===== src/rtl/morse_letter_sequencer.sv =====
// Morse letter sequencer: ROM lookup of A-H and symbol-at-a-time handshake.
// Define MORSE_LETTER_GAP_EN to add a three-tick inter-letter gap before done.
module morse_letter_sequencer #(
    parameter int TICK_DIV = 25000000
) (
    input  logic       clk,
    input  logic       reset,
    input  logic       start,
    input  logic [2:0] letter,
    input  logic       elem_ready,
    output logic       tick,
    output logic       sym_valid,
    output logic       sym_dash,
    output logic [2:0] remaining,
    output logic       busy,
    output logic       done
);

    localparam int CW = $clog2(TICK_DIV);

`ifdef MORSE_LETTER_GAP_EN
    typedef enum logic [2:0] {
        S_IDLE  = 3'd0,
        S_SEND  = 3'd1,
        S_DRAIN = 3'd2,
        S_GAP   = 3'd3,
        S_DONE  = 3'd4
    } state_t;
`else
    typedef enum logic [2:0] {
        S_IDLE  = 3'd0,
        S_SEND  = 3'd1,
        S_DRAIN = 3'd2,
        S_DONE  = 3'd4
    } state_t;
`endif

    state_t        state, state_d;
    logic [3:0]    pat, pat_d;
    logic [2:0]    rem, rem_d;
    logic [CW-1:0] cnt;

    // Pattern in [6:3] (MSB first, 1 = dash), symbol count in [2:0]
    function automatic logic [6:0] rom(input logic [2:0] l);
        rom = '0;
        unique case (l)
            3'd0: rom = {4'b0100, 3'd2};
            3'd1: rom = {4'b1000, 3'd4};
            3'd2: rom = {4'b1010, 3'd4};
            3'd3: rom = {4'b1000, 3'd3};
            3'd4: rom = {4'b0000, 3'd1};
            3'd5: rom = {4'b0010, 3'd4};
            3'd6: rom = {4'b1100, 3'd3};
            3'd7: rom = {4'b0000, 3'd4};
        endcase
    endfunction

    assign tick = (cnt == CW'(TICK_DIV - 1));

    always_ff @(posedge clk or posedge reset) begin
        if (reset) begin
            cnt <= '0;
        end else if (tick) begin
            cnt <= '0;
        end else begin
            cnt <= cnt + CW'(1);
        end
    end

`ifdef MORSE_LETTER_GAP_EN
    logic [1:0] gap, gap_d;

    always_ff @(posedge clk or posedge reset) begin
        if (reset) begin
            gap <= '0;
        end else begin
            gap <= gap_d;
        end
    end
`endif

    always_ff @(posedge clk or posedge reset) begin
        if (reset) begin
            state <= S_IDLE;
            pat   <= '0;
            rem   <= '0;
        end else begin
            state <= state_d;
            pat   <= pat_d;
            rem   <= rem_d;
        end
    end

    always_comb begin
        state_d = state;
        pat_d   = pat;
        rem_d   = rem;
`ifdef MORSE_LETTER_GAP_EN
        gap_d   = gap;
`endif
        unique case (state)
            S_IDLE: begin
                if (start) begin
                    {pat_d, rem_d} = rom(letter);
                    state_d        = S_SEND;
                end
            end
            S_SEND: begin
                if (elem_ready) begin
                    pat_d = {pat[2:0], 1'b0};
                    rem_d = rem - 3'd1;
                    if (rem == 3'd1) begin
                        state_d = S_DRAIN;
                    end
                end
            end
            S_DRAIN: begin
                if (elem_ready) begin
`ifdef MORSE_LETTER_GAP_EN
                    state_d = S_GAP;
                    gap_d   = '0;
`else
                    state_d = S_DONE;
`endif
                end
            end
`ifdef MORSE_LETTER_GAP_EN
            S_GAP: begin
                // Third tick seen in GAP ends the inter-letter silence
                if (tick) begin
                    gap_d = gap + 2'd1;
                    if (gap == 2'd2) begin
                        state_d = S_DONE;
                    end
                end
            end
`endif
            S_DONE:  state_d = S_IDLE;
            default: state_d = S_IDLE;
        endcase
    end

    assign sym_valid = (state == S_SEND);
    assign sym_dash  = pat[3];
    assign remaining = rem;
    assign busy      = (state != S_IDLE);
    assign done      = (state == S_DONE);

endmodule


===== config.mk =====
export PLATFORM = asap7
export DESIGN_NAME = morse_letter_sequencer
export DESIGN_NICKNAME = d
export VERILOG_FILES = /design/src/rtl/morse_letter_sequencer.sv
export SDC_FILE = /design/constraint.sdc
export NUM_CORES = 1
export LEC_CHECK = 0
export BUFFER_PORTS_ARGS = -buffer_cell BUFx4_ASAP7_75t_R
export CAP_MARGIN = 10
export CORE_ASPECT_RATIO = 0.6
export CORE_MARGIN = 1.5
export CORE_UTILIZATION = 60
export CORNER = WC
export CTS_CLUSTER_DIAMETER = 30
export CTS_CLUSTER_SIZE = 25
export DETAILED_ROUTE_END_ITERATION = 10
export PLACE_DENSITY = 0.81
export RECOVER_POWER = 25
export SYNTH_ARGS = -nofsm -noshare
export SYNTH_HDL_FRONTEND = slang
export SYNTH_SLANG_ARGS = --single-unit

===== constraint.sdc =====
# times in ps, capacitances in fF
create_clock -name clk -period 506 [get_ports clk]
set_input_delay 50.6 -clock clk [delete_from_list [all_inputs] [get_ports clk]]
set_output_delay 50.6 -clock clk [all_outputs]
set_load 5 [all_outputs]

* Word-level counts from Yosys, hierarchy flattened
Memory sizes are Yosys's and may differ from the RTL's.
Index checks and enable logic that the tools add are counted.
W data, S select, Z words.
** Word-level totals
- Register bits :: 35
- Bits in read-only memories :: 48
- Bits of input ports :: 7
- Memories :: 1
- Output and inout bits :: 8
- Logic and storage cells :: 33
** Memories
- (name not given) :: depth 8, width 6, rd ports 1, clocked after Yosys merged registers in 0, write ports 0, RTL line 46 : unique case (l)
** Cells by class
- Add/subtract/negate cells :: 2
- Multiplexer cells :: 12
- Eq/ne operators :: 9
- Reductions and logical operators :: 5
** Operator list (count)
- $add A25 B1 Y25 const B :: 1
- $eq A25 B25 Y1 const B :: 1
- $mux W25 :: 1
- $mux W3 :: 6
- $pmux W3 S3 :: 1
- $mux W4 :: 2
- $pmux W4 S2 :: 1
- $eq A3 B1 Y1 const B :: 2
- $ne A2 B2 Y1 const B :: 3
- $pmux W3 S2 :: 1
- $reduce_and A4 Y1 :: 1
- $eq A3 B2 Y1 const B :: 1
- $eq A3 B3 Y1 const B :: 1
- $logic_not A3 Y1 :: 1
- $reduce_and A3 Y1 :: 1
- $reduce_bool A3 Y1 :: 1
- $sub A3 B1 Y3 const B :: 1
- $ne A2 B1 Y1 const B :: 1
- $reduce_bool A2 Y1 :: 1

* Logic depth before layout (Yosys ltp)
Gate-level depths: netlist of the first run.
- Depth in word-level cells :: 4
- Depth in mapped cells :: 7
- Mapped depth without buffers :: 6

* Least setup slack after synthesis of the first run
OpenSTA, ideal clock, no wires.
- Kind :: register to register
- From :: register cnt[0]
- To :: register cnt[22]
- Data arrival time :: 473.3 ps
- Path slack :: 22.1 ps
- Buffers on the path :: 2
- Clock period less this slack :: 483.9 ps
- Setup time :: 10.6 ps
- Cell stages (with the launch flop) :: 8
- Data required time :: 495.4 ps
- Cell sequence :: DFFASRHQNx1 OR3x2 OR2x2 OR3x1 OR4x1 BUFx6f OA211x2 BUFx6f
** Between the ends
- Cells in the longest elaborated chain, start to end :: 2
- Elaborated cells on any way between the ends :: 3
- Classes of those cells :: add/sub: 1; eq/ne: 1; mux: 1
** Ends and longest elaborated chain
- start, declared :: RTL line 41 : logic [CW-1:0] cnt;
- start signal, assigned :: RTL line 66 : cnt <= cnt + CW'(1);
- $add A25 B1 Y25 or $eq A25 B25 Y1 (tied branches) :: RTL line 66, 58
- $mux W25 * :: RTL line 63 : end else if (tick) begin
Mark *: on every way between the ends. The rest lies on a longest branch, timed or not.
A chain may end at the register's enable or synchronous reset.

* Worst setup path in the final report of the first run
- From :: register cnt[19]
- To :: output tick
** Between the ends
- Cells in the longest elaborated chain, start to end :: 1
** Ends and longest elaborated chain
- $eq A25 B25 Y1 :: RTL line 58 : assign tick = (cnt == CW'(TICK_DIV - 1));
- end, declared :: RTL line 11 : output logic tick,
No other way between the ends.

==> flow_summary_export.csv, run 1 <==
group,metric,value,unit
outcome,status,"finished, violations left",
outcome,failing_checks,"max-slew violations",
setup_path,reg2reg_setup_slack,14,ps
sta,max_clock_freq,2000,MHz
floorplanning,floorplan.die.width,11.6,um
setup_path,setup.worst_path.end_class,"output pin",
sta,worstMarginPinSlew,430,ps
floorplanning,area_of_the_placeable_core,41.5,sq um
floorplanning,die-height,8.15,um
yosys,synth.cell_area,26.6,sq um
sta,drv_slew,35,
floorplanning,rows,18,
drt,remaining_drc_errors,0,
yosys,synth_area_leaders,"DFFASRHQNx1 (49%), OAI21x1 (5.7%), OR4x1 (5.0%)",
yosys,postSynthAreaPerCell,0.151,sq um
sta,timing.max_slew.rel_slack,-0.342,
placement,post-place-cells,258,
setup_path,crit_path_max_fanout,3,
layout,mostFrequentLayoutCells,"DFFASRHQNx1 (34), TIEHIx1 (34), BUFx2 (22), INVx1 (20)",
job,max-cap-violations,0,
drt,detail_route.wirelength,486,um
yosys,synth.top_cell.area_share,0.485,
layout,layout-drive-gt1-share,0.314,
pwr,worst_ir_drop_vdd,2.54,mV
setup_path,crit_arrival,451,ps
pwr,power.total,169,uW
placement,placedInstanceArea,30.2,sq um
layout,area.growth.synth_to_final,19.4,%
worst_hold_path,hp-class,"in -> reg",
layout,final_util,0.764,
global_routing,number_of_global_route_vias_before_repair,1668,
setup_path,rr_startpoint,"cnt[0]",
yosys,ys_seq_area_frac,0.485,
pwr,cellLeakagePower,328,nW
sta,final.min_clock_period,501,ps
setup_path,path_class,"reg -> out",
yosys,postSynthCellCount,176,
clock_tree,buffer_levels_on_the_longest_clock_path,2,
clock_tree,clk_pin_slew_worst_paths,48,ps
global_routing,busiest_layer,"M2",
drt,wl_per_cell,1.77,um
placement,finalWeightedCongestion,0.559,
placement,hpwl_after_dpl,377,um
layout,fin_cells,275,
clock_tree,cts_root_buffer,"BUFx2",
setup_path,reg2reg_depth,8,
setup_path,critical_path_required,455,ps
setup_path,endpoint,"tick",
sta,setup_viol,0,
pwr,power.density,5320,nW/um^2
floorplanning,boundaryPins,15,
global_routing,grt_use_total,0.0646,
drt,drt-initial-drc-count,68,
yosys,synthDistinctLibCells,27,
placement,port_buf_inserts,14,
clock_tree,insertion_delay,76,ps
global_routing,grt_pass1_wl,799,um
clock_tree,cts_hold_buffers,0,
global_routing,grt_start_max_net_pins,35,
global_routing,grt.m2_usage,0.158,
yosys,ys.warnings.count,1,
global_routing,globalRouteOverflowTotal,0,
drt,route.detailed.vias_per_inst,6.88,
setup_path,cp-startpoint,"cnt[19]",
setup_path,worstSetupStartpointType,"register",
drt,num_vias,1893,
clock_tree,tritoncts.num_buffers,5,
floorplanning,design.die.area,94.5,sq um
drt,drt-pass1-iter-count,4,
layout,finish.net_count,245,
floorplanning,effective_utilization_at_floorplan,0.640,
clock_tree,cts.htree.levels,2,
sta,clock_skew,6.81,ps
setup_path,regToRegEndpoint,"cnt[22]",
sta,layout_worst_path_cycle_share,0.991,
sta,grt_setup_unrepaired,"true",
sta,report.final.hold_viol_count,0,
global_routing,m3_usage,0.117,
global_routing,grt.m4_usage,0.0239,
yosys,synthDominantAreaCellType,"DFFASRHQNx1",
drt,count_of_antenna_violating_nets_left_after_detailed_routing,0,
clock_tree,cts_tree,"done",
yosys,ys_ff_latch,34,
layout,stdcell_area,31.7,sq um
layout,insertedDiodeCount,0,
clock_tree,cts.sink_count,34,
## how the worst min path moves through the flow
stage	slack, ps	endpoint	depth (start not counted)	startpoint
final	10	state[2]	2	elem_ready
after global routing	2	state[2]	2	elem_ready
after CTS	8	state[2]	2	elem_ready
after detailed placement	83	pat[1]	1	pat[1]
after global placement	82	pat[1]	1	pat[1]
after floorplan	54	state[2]	1	elem_ready
## through the flow
step / setup WS [ps] / hold WS, ps / setup TNS, ps
floorplan: 22.1 / 54.3 / 0
global placement: 41.7 / 81.5 / 0
detailed placement: 27.9 / 82.8 / 0
CTS: 2.73 / 8.46 / 0
global route: -10.1 / 2.17 / -10.2
finish: 4.77 / 9.73 / 0
## cell type report
type                    count  area, sq um
fillers                   202         9.77
multi-input cells         113         11.9
tie cells                  34         1.49
clock buffers               8        0.816
repair buffers             30         2.64
flip-flops and latches     34         12.9
well taps                  36         1.05
inverters                  20        0.875
## timing repair
action,CTS,global route
resized for setup,1,1
pin swaps,2,0
setup buffers,6,4
endpoints found under the setup margin,1,3
## cells in the mapped netlist
| library cell | instances |
|---|---|
| AO221x1 | 1 |
| AO32x1 | 2 |
| INVx1 | 20 |
| OR5x1 | 2 |
| BUFx6f | 3 |
| AO21x1 | 4 |
| OA22x2 | 1 |
| TIEHIx1 | 1 |
| OR3x2 | 1 |
| XOR2x2 | 7 |
| OR3x1 | 13 |
| OA33x2 | 1 |
| OR2x2 | 7 |
| OA21x2 | 2 |
| AND4x1 | 2 |
| AOI22x1 | 1 |
| OR4x1 | 13 |
| AND3x1 | 8 |
| OAI21x1 | 13 |
| BUFx2 | 5 |
| AOI21x1 | 5 |
| OR4x2 | 1 |
| OA211x2 | 8 |
| DFFASRHQNx1 | 34 |
| AND2x2 | 7 |
| NAND2x1 | 12 |
| XNOR2x2 | 2 |
## critical path, stage by stage, from the launching register on
cell	delay (ps)
DFFASRHQNx1	122
OR4x1	71
OR4x1	63
OR4x1	65
INVx1	21
BUFx6f	31
## report_power, final
part           switching, mW  internal, mW
Sequential           0.00745        0.0521
Clock                 0.0198        0.0210
Combinational         0.0375        0.0303
Total                 0.0648         0.103
## state kept, by name, summed over array words and instances, names as in the netlist
| register | cells |
|---|---|
| state | 3 |
| cnt | 25 |
| pat | 3 |
| remaining | 3 |
## cells by family after synthesis
kind of cell,share of synthesized area
AO/OA/AOI/OAI,0.166
other,0.00165
AND/OR/NAND/NOR,0.230
XOR/XNOR,0.0544
flip-flops,0.485
buffers and inverters,0.0632
## layer usage
layer | vias to the layer above | routed length (um)
M4 | 18 | 65
M2 | 1017 | 180
M1 | 705 | -
M3 | 153 | 223
M6 | 0 | 0
M7 | - | 0
M5 | 0 | 17
(Power assumes the default switching activity.)
==> run 2, diff against run 1 <==
BUFFER_PORTS_ARGS = unset   (was -buffer_cell BUFx4_ASAP7_75t_R)
CORE_UTILIZATION = 62   (was 60)
DONT_BUFFER_PORTS = 1   (was unset)
PLACE_DENSITY = 0.8   (was 0.81)
==> run 2 against run 1 <==
  * Clock skew up 1.3 ps
  * Largest power group is now sequential cells
  * Hold slack improved by 7.8 ps
  * Sequential share of layout area is 0.76 points higher
  * Register-to-register slack is essentially flat
  * Critical path depth unchanged
  * Critical endpoint unchanged
  * Core utilization shrank 0.44 points
  * The run ends with max-slew violations, negative setup slack unresolved
==> flow_summary_export.csv, run 2 (synthesized netlist as in run 1, its figures left out) <==
group,metric,value,unit
outcome,status,"finished, violations left",
outcome,failing_checks,"max-slew violations, negative setup slack",
sta,worstMarginPinSlew,434,ps
floorplanning,area_of_the_placeable_core,40.9,sq um
sta,grt_setup_unrepaired,"true",
global_routing,grt_pass1_wl,785,um
sta,max_clock_freq,1960,MHz
floorplanning,effective_utilization_at_floorplan,0.648,
sta,setup_viol,1,
drt,drt-initial-drc-count,63,
sta,worst_hold_margin,17.6,ps
job,max-cap-violations,0,
setup_path,crit_path_max_fanout,6,
drt,count_of_antenna_violating_nets_left_after_detailed_routing,0,
global_routing,number_of_global_route_vias_before_repair,1674,
floorplanning,boundaryPins,15,
sta,layout_worst_path_cycle_share,1.01,
worst_hold_path,hp-class,"in -> reg",
layout,fill_cells,199,
global_routing,m3_usage,0.117,
layout,fin_cells,272,
global_routing,grt.m4_usage,0.0230,
floorplanning,floorplan.die.width,11.4,um
global_routing,grt_start_max_net_pins,35,
layout,insertedDiodeCount,0,
setup_path,setup.worst_path.end_class,"output pin",
floorplanning,design.die.area,92.4,sq um
drt,drt-pass1-iter-count,4,
clock_tree,cts.sink_count,34,
pwr,power.density,5130,nW/um^2
setup_path,crit_arrival,459,ps
drt,wl_per_cell,1.78,um
global_routing,busiest_layer,"M2",
global_routing,grt.m2_usage,0.158,
layout,area.growth.synth_to_final,17.2,%
placement,pre_cts_slack,36.0,ps
setup_path,reg2reg_setup_slack,14,ps
layout,stdcell_area,31.1,sq um
placement,post-place-cells,245,
setup_path,path_class,"reg -> out",
layout,layout-drive-gt1-share,0.305,
layout,finish.net_count,242,
clock_tree,cts_tree,"done",
sta,report.final.hold_viol_count,0,
sta,clock_skew,8.13,ps
floorplanning,rows,18,
drt,route.detailed.vias_per_inst,7.20,
pwr,cellLeakagePower,315,nW
setup_path,critical_path_required,455,ps
layout,mostFrequentLayoutCells,"DFFASRHQNx1 (34), TIEHIx1 (34), BUFx2 (31), INVx1 (20)",
global_routing,globalRouteOverflowTotal,0,
global_routing,grt_use_total,0.0647,
floorplanning,die-height,8.07,um
sta,timing.max_slew.rel_slack,-0.355,
clock_tree,tritoncts.num_buffers,5,
sta,final.min_clock_period,510,ps
clock_tree,clk_pin_slew_worst_paths,49,ps
placement,port_buf_inserts,0,
drt,num_vias,1958,
clock_tree,cts.htree.levels,2,
layout,final_util,0.760,
layout,largest_register_ffs,25,
layout,max_flop_register,"cnt",
clock_tree,insertion_delay,77,ps
clock_tree,cts_root_buffer,"BUFx2",
sta,worst_slack,-3.88,ps
drt,detail_route.wirelength,483,um
setup_path,worstSetupStartpointType,"register",
sta,drv_slew,35,
clock_tree,buffer_levels_on_the_longest_clock_path,2,
placement,finalWeightedCongestion,0.570,
pwr,worst_ir_drop_vdd,2.69,mV
drt,remaining_drc_errors,0,
placement,placedInstanceArea,28.9,sq um
placement,hpwl_after_dpl,357,um
run 2: cell types whose count changed in the layout (fill, tap and decap cells not counted):
cell   change
BUFx3      +1
BUFx4     -13
BUFx2      +9
run 2: report_power, final:
group / switching (mW) / leakage [nW] / total [mW] / internal (mW)
clock network: 0.0198 / 13.2 / 0.0408 / 0.0210
registers: 0.00756 / 69.9 / 0.0598 / 0.0521
logic: 0.0362 / 232 / 0.0592 / 0.0229
run 2: critical path: stages, from the launching register on:
cell         delay, ps
DFFASRHQNx1        113
OR4x1               70
OR4x1               62
OR4x1               79
INVx1               27
BUFx6f              33
run 2: path summary, 6_finish.rpt:
kind                       startpoint       to  cells past startpoint
setup / recovery              cnt[21]     tick                      5
hold / removal                  start   pat[1]                      3
setup reg to reg               cnt[2]  cnt[22]                      8
hold reg to reg                pat[1]   pat[1]                      1
max in group asynchronous       reset   cnt[2]                      2
min in group asynchronous       reset   pat[3]                      2
run 2: area by class of cell:
| type | instances | area, sq um | area share |
|---|---|---|---|
| clock buffer | 8 | 0.816 | 0.0262 |
| inverter | 20 | 0.875 | 0.0281 |
| multi-input combinational | 113 | 11.9 | 0.384 |
| sequential | 34 | 12.9 | 0.414 |
| tap | 36 | 1.05 | 0.0337 |
| tie | 34 | 1.49 | 0.0478 |
| timing repair buffer | 27 | 2.06 | 0.0661 |
run 2: per-layer routing:
layer / routed length (um) / up-vias
M1: - / 699
M2: 183 / 1062
M3: 220 / 175
M4: 60 / 22
M5: 18 / 0
M6: 0 / 0
M7: 0 / -
run 2: through the flow:
stage / total power [mW] / TNS, ps
global route: 0.165 / -20.9
detailed placement: 0.119 / 0
global placement: 0.117 / 0
CTS: 0.159 / -7.16
floorplan: 0.114 / 0
finish: 0.160 / -3.88
run 2: what timing repair did:
action	CTS	global route
resized for setup	0	0
pin swaps	3	3
hold buffers	6	2
setup endpoints to repair	1	1
setup buffers	7	4
hold endpoints to repair	38	2
==> run 3, diff against run 2 <==
CAP_MARGIN = unset   (was 10)
PLACE_DENSITY = 0.92   (was 0.8)
clock period = 480 ps   (was 506 ps; I/O delays follow)
==> run 3 against run 2 <==
  * The flow still finishes with violations (max-slew violations, negative setup slack)
  * Routed wire length rose by 9.7%
  * Hold slack gained 1.2 ps
  * Largest cell class unchanged
  * Sequential share of layout area fell by 0.37 points
  * Global-route usage increased by 0.25 points
  * Final area rose by 0.89%
==> flow_summary_export.csv, run 3 (synthesized netlist as in run 1, its figures left out) <==
group,metric,value,unit
outcome,status,"finished, violations left",
outcome,failing_checks,"max-slew violations, negative setup slack",
drt,count_of_antenna_violating_nets_left_after_detailed_routing,0,
job,max-cap-violations,0,
global_routing,globalRouteOverflowTotal,0,
layout,area.growth.synth_to_final,18.2,%
global_routing,grt_pass1_wl,808,um
layout,insertedDiodeCount,0,
sta,grt_setup_unrepaired,"true",
floorplanning,effective_utilization_at_floorplan,0.648,
sta,final.min_clock_period,493,ps
sta,timing.max_slew.rel_slack,-0.333,
clock_tree,tritoncts.num_buffers,5,
drt,num_vias,1998,
placement,placedInstanceArea,29.1,sq um
layout,finish.net_count,246,
setup_path,crit_path_max_fanout,2,
setup_path,cp-startpoint,"cnt[2]",
worst_hold_path,holdPathEnd,"remaining[1]",
sta,clock_skew,8.92,ps
drt,drt-pass1-iter-count,4,
pwr,power.density,5420,nW/um^2
clock_tree,insertion_delay,77,ps
placement,port_buf_inserts,0,
global_routing,grt.m2_usage,0.162,
drt,detail_route.wirelength,530,um
drt,route.detailed.vias_per_inst,7.24,
sta,worstMarginPinSlew,427,ps
setup_path,reg2reg_depth,7,
placement,finalWeightedCongestion,0.562,
worst_hold_path,hp-class,"in -> reg",
worst_hold_path,holdCritStartpoint,"letter[2]",
global_routing,grt_start_max_net_pins,35,
layout,mostFrequentLayoutCells,"BUFx2 (36), DFFASRHQNx1 (34), TIEHIx1 (34), INVx1 (20)",
pwr,worst_ir_drop_vdd,2.91,mV
global_routing,number_of_global_route_vias_before_repair,1673,
clock_tree,clk_pin_slew_worst_paths,49,ps
floorplanning,die-height,8.07,um
floorplanning,floorplan.die.width,11.4,um
floorplanning,rows,18,
floorplanning,design.die.area,92.4,sq um
drt,wl_per_cell,1.92,um
layout,layout-drive-gt1-share,0.317,
layout,stdcell_area,31.4,sq um
floorplanning,area_of_the_placeable_core,40.9,sq um
layout,fill_cells,170,
layout,max_flop_register,"cnt",
global_routing,busiest_layer,"M2",
drt,drt-initial-drc-count,25,
setup_path,regToRegEndpoint,"cnt[16]",
drt,remaining_drc_errors,0,
layout,most_frequent_standard_cell_in_the_layout_excluding_fill_and_tap_cells,"BUFx2",
placement,pre_cts_slack,20.6,ps
setup_path,rr_startpoint,"cnt[1]",
setup_path,path_class,"reg -> out",
layout,largest_register_ffs,25,
setup_path,setup.worst_path.end_class,"output pin",
pwr,cellLeakagePower,321,nW
sta,report.final.hold_viol_count,0,
setup_path,worstSetupStartpointType,"register",
setup_path,reg2reg_setup_slack,8,ps
sta,max_clock_freq,2030,MHz
sta,setup_viol,1,
clock_tree,buffer_levels_on_the_longest_clock_path,2,
global_routing,grt_use_total,0.0672,
clock_tree,cts_repair_resize_count,0,
setup_path,crit_arrival,445,ps
clock_tree,cts.sink_count,34,
sta,layout_worst_path_cycle_share,1.03,
clock_tree,cts_tree,"done",
sta,drv_slew,35,
sta,worst_slack,-12.8,ps
setup_path,critical_path_required,432,ps
placement,hpwl_after_dpl,361,um
global_routing,grt.m4_usage,0.0247,
worst_hold_path,worstHoldPathCells,3,
clock_tree,cts.htree.levels,2,
global_routing,m3_usage,0.125,
clock_tree,cts_root_buffer,"BUFx2",
floorplanning,boundaryPins,15,
-- run 3: cell count changes in the layout (fill, tap and decap cells not counted), sizes merged --
cell  previous run  this run
BUF             35        39
-- run 3: how the worst max path moves through the flow --
stage               to  depth (start not counted)  slack [ps]
5_1_grt           tick                          6         -28
2_1_floorplan  cnt[22]                          7          -3
4_1_cts           tick                          6          -9
3_5_place_dp   cnt[18]                          6          21
3_3_place_gp   cnt[18]                          5          32
6_report          tick                          6         -13
-- run 3: cell type report --
class                      instances  area (sq um)  share of cell area
sequential                        34          12.9               0.411
tie                               34          1.49              0.0474
tap                               36          1.05              0.0334
inverter                          20         0.875              0.0279
clock buffer                       8         0.816              0.0260
timing repair buffer              31          2.33              0.0743
multi-input combinational        113          11.9               0.380
-- run 3: timing repair --
| action | 4_1_cts | 5_1_grt |
|---|---|---|
| endpoints found under the setup margin | 1 | 3 |
| pin swaps | 3 | 1 |
| hold buffers | 7 | 1 |
| hold endpoints to repair | 38 | 1 |
| setup buffers | 7 | 6 |
-- run 3: metrics by stage --
stage | util | power [mW] | instances | setup TNS, ps | hold WS (ps)
after floorplan | - | 0.121 | 209 | -5.38 | 51.7
after global placement | 0.712 | 0.124 | 248 | 0 | 53.6
after detailed placement | 0.712 | 0.126 | 248 | 0 | 54.4
after CTS | 0.756 | 0.168 | 270 | -8.80 | 2.48
after global routing | 0.767 | 0.176 | 276 | -35.5 | 12.1
final | 0.767 | 0.170 | 276 | -12.8 | 18.8
-- run 3: power breakdown --
group / switching [mW] / internal (mW) / total, mW
registers: 0.00837 / 0.0550 / 0.0634
clock network: 0.0205 / 0.0221 / 0.0426
logic: 0.0397 / 0.0243 / 0.0642
-- run 3: critical path: stages (launching register included) --
cell,delay [ps]
DFFASRHQNx1,104
OR3x2,60
OR2x2,38
OR3x1,48
OR4x1,61
INVx1,23
BUFx6f,32
-- run 3: per-layer routing --
layer / routed length, um / part of all wire / vias up
M6: 0 / 0 / 0
M2: 180 / 0.34 / 1075
M5: 15 / 0.028 / 0
M7: 0 / 0 / -
M4: 75 / 0.14 / 20
M1: - / - / 707
M3: 259 / 0.49 / 196
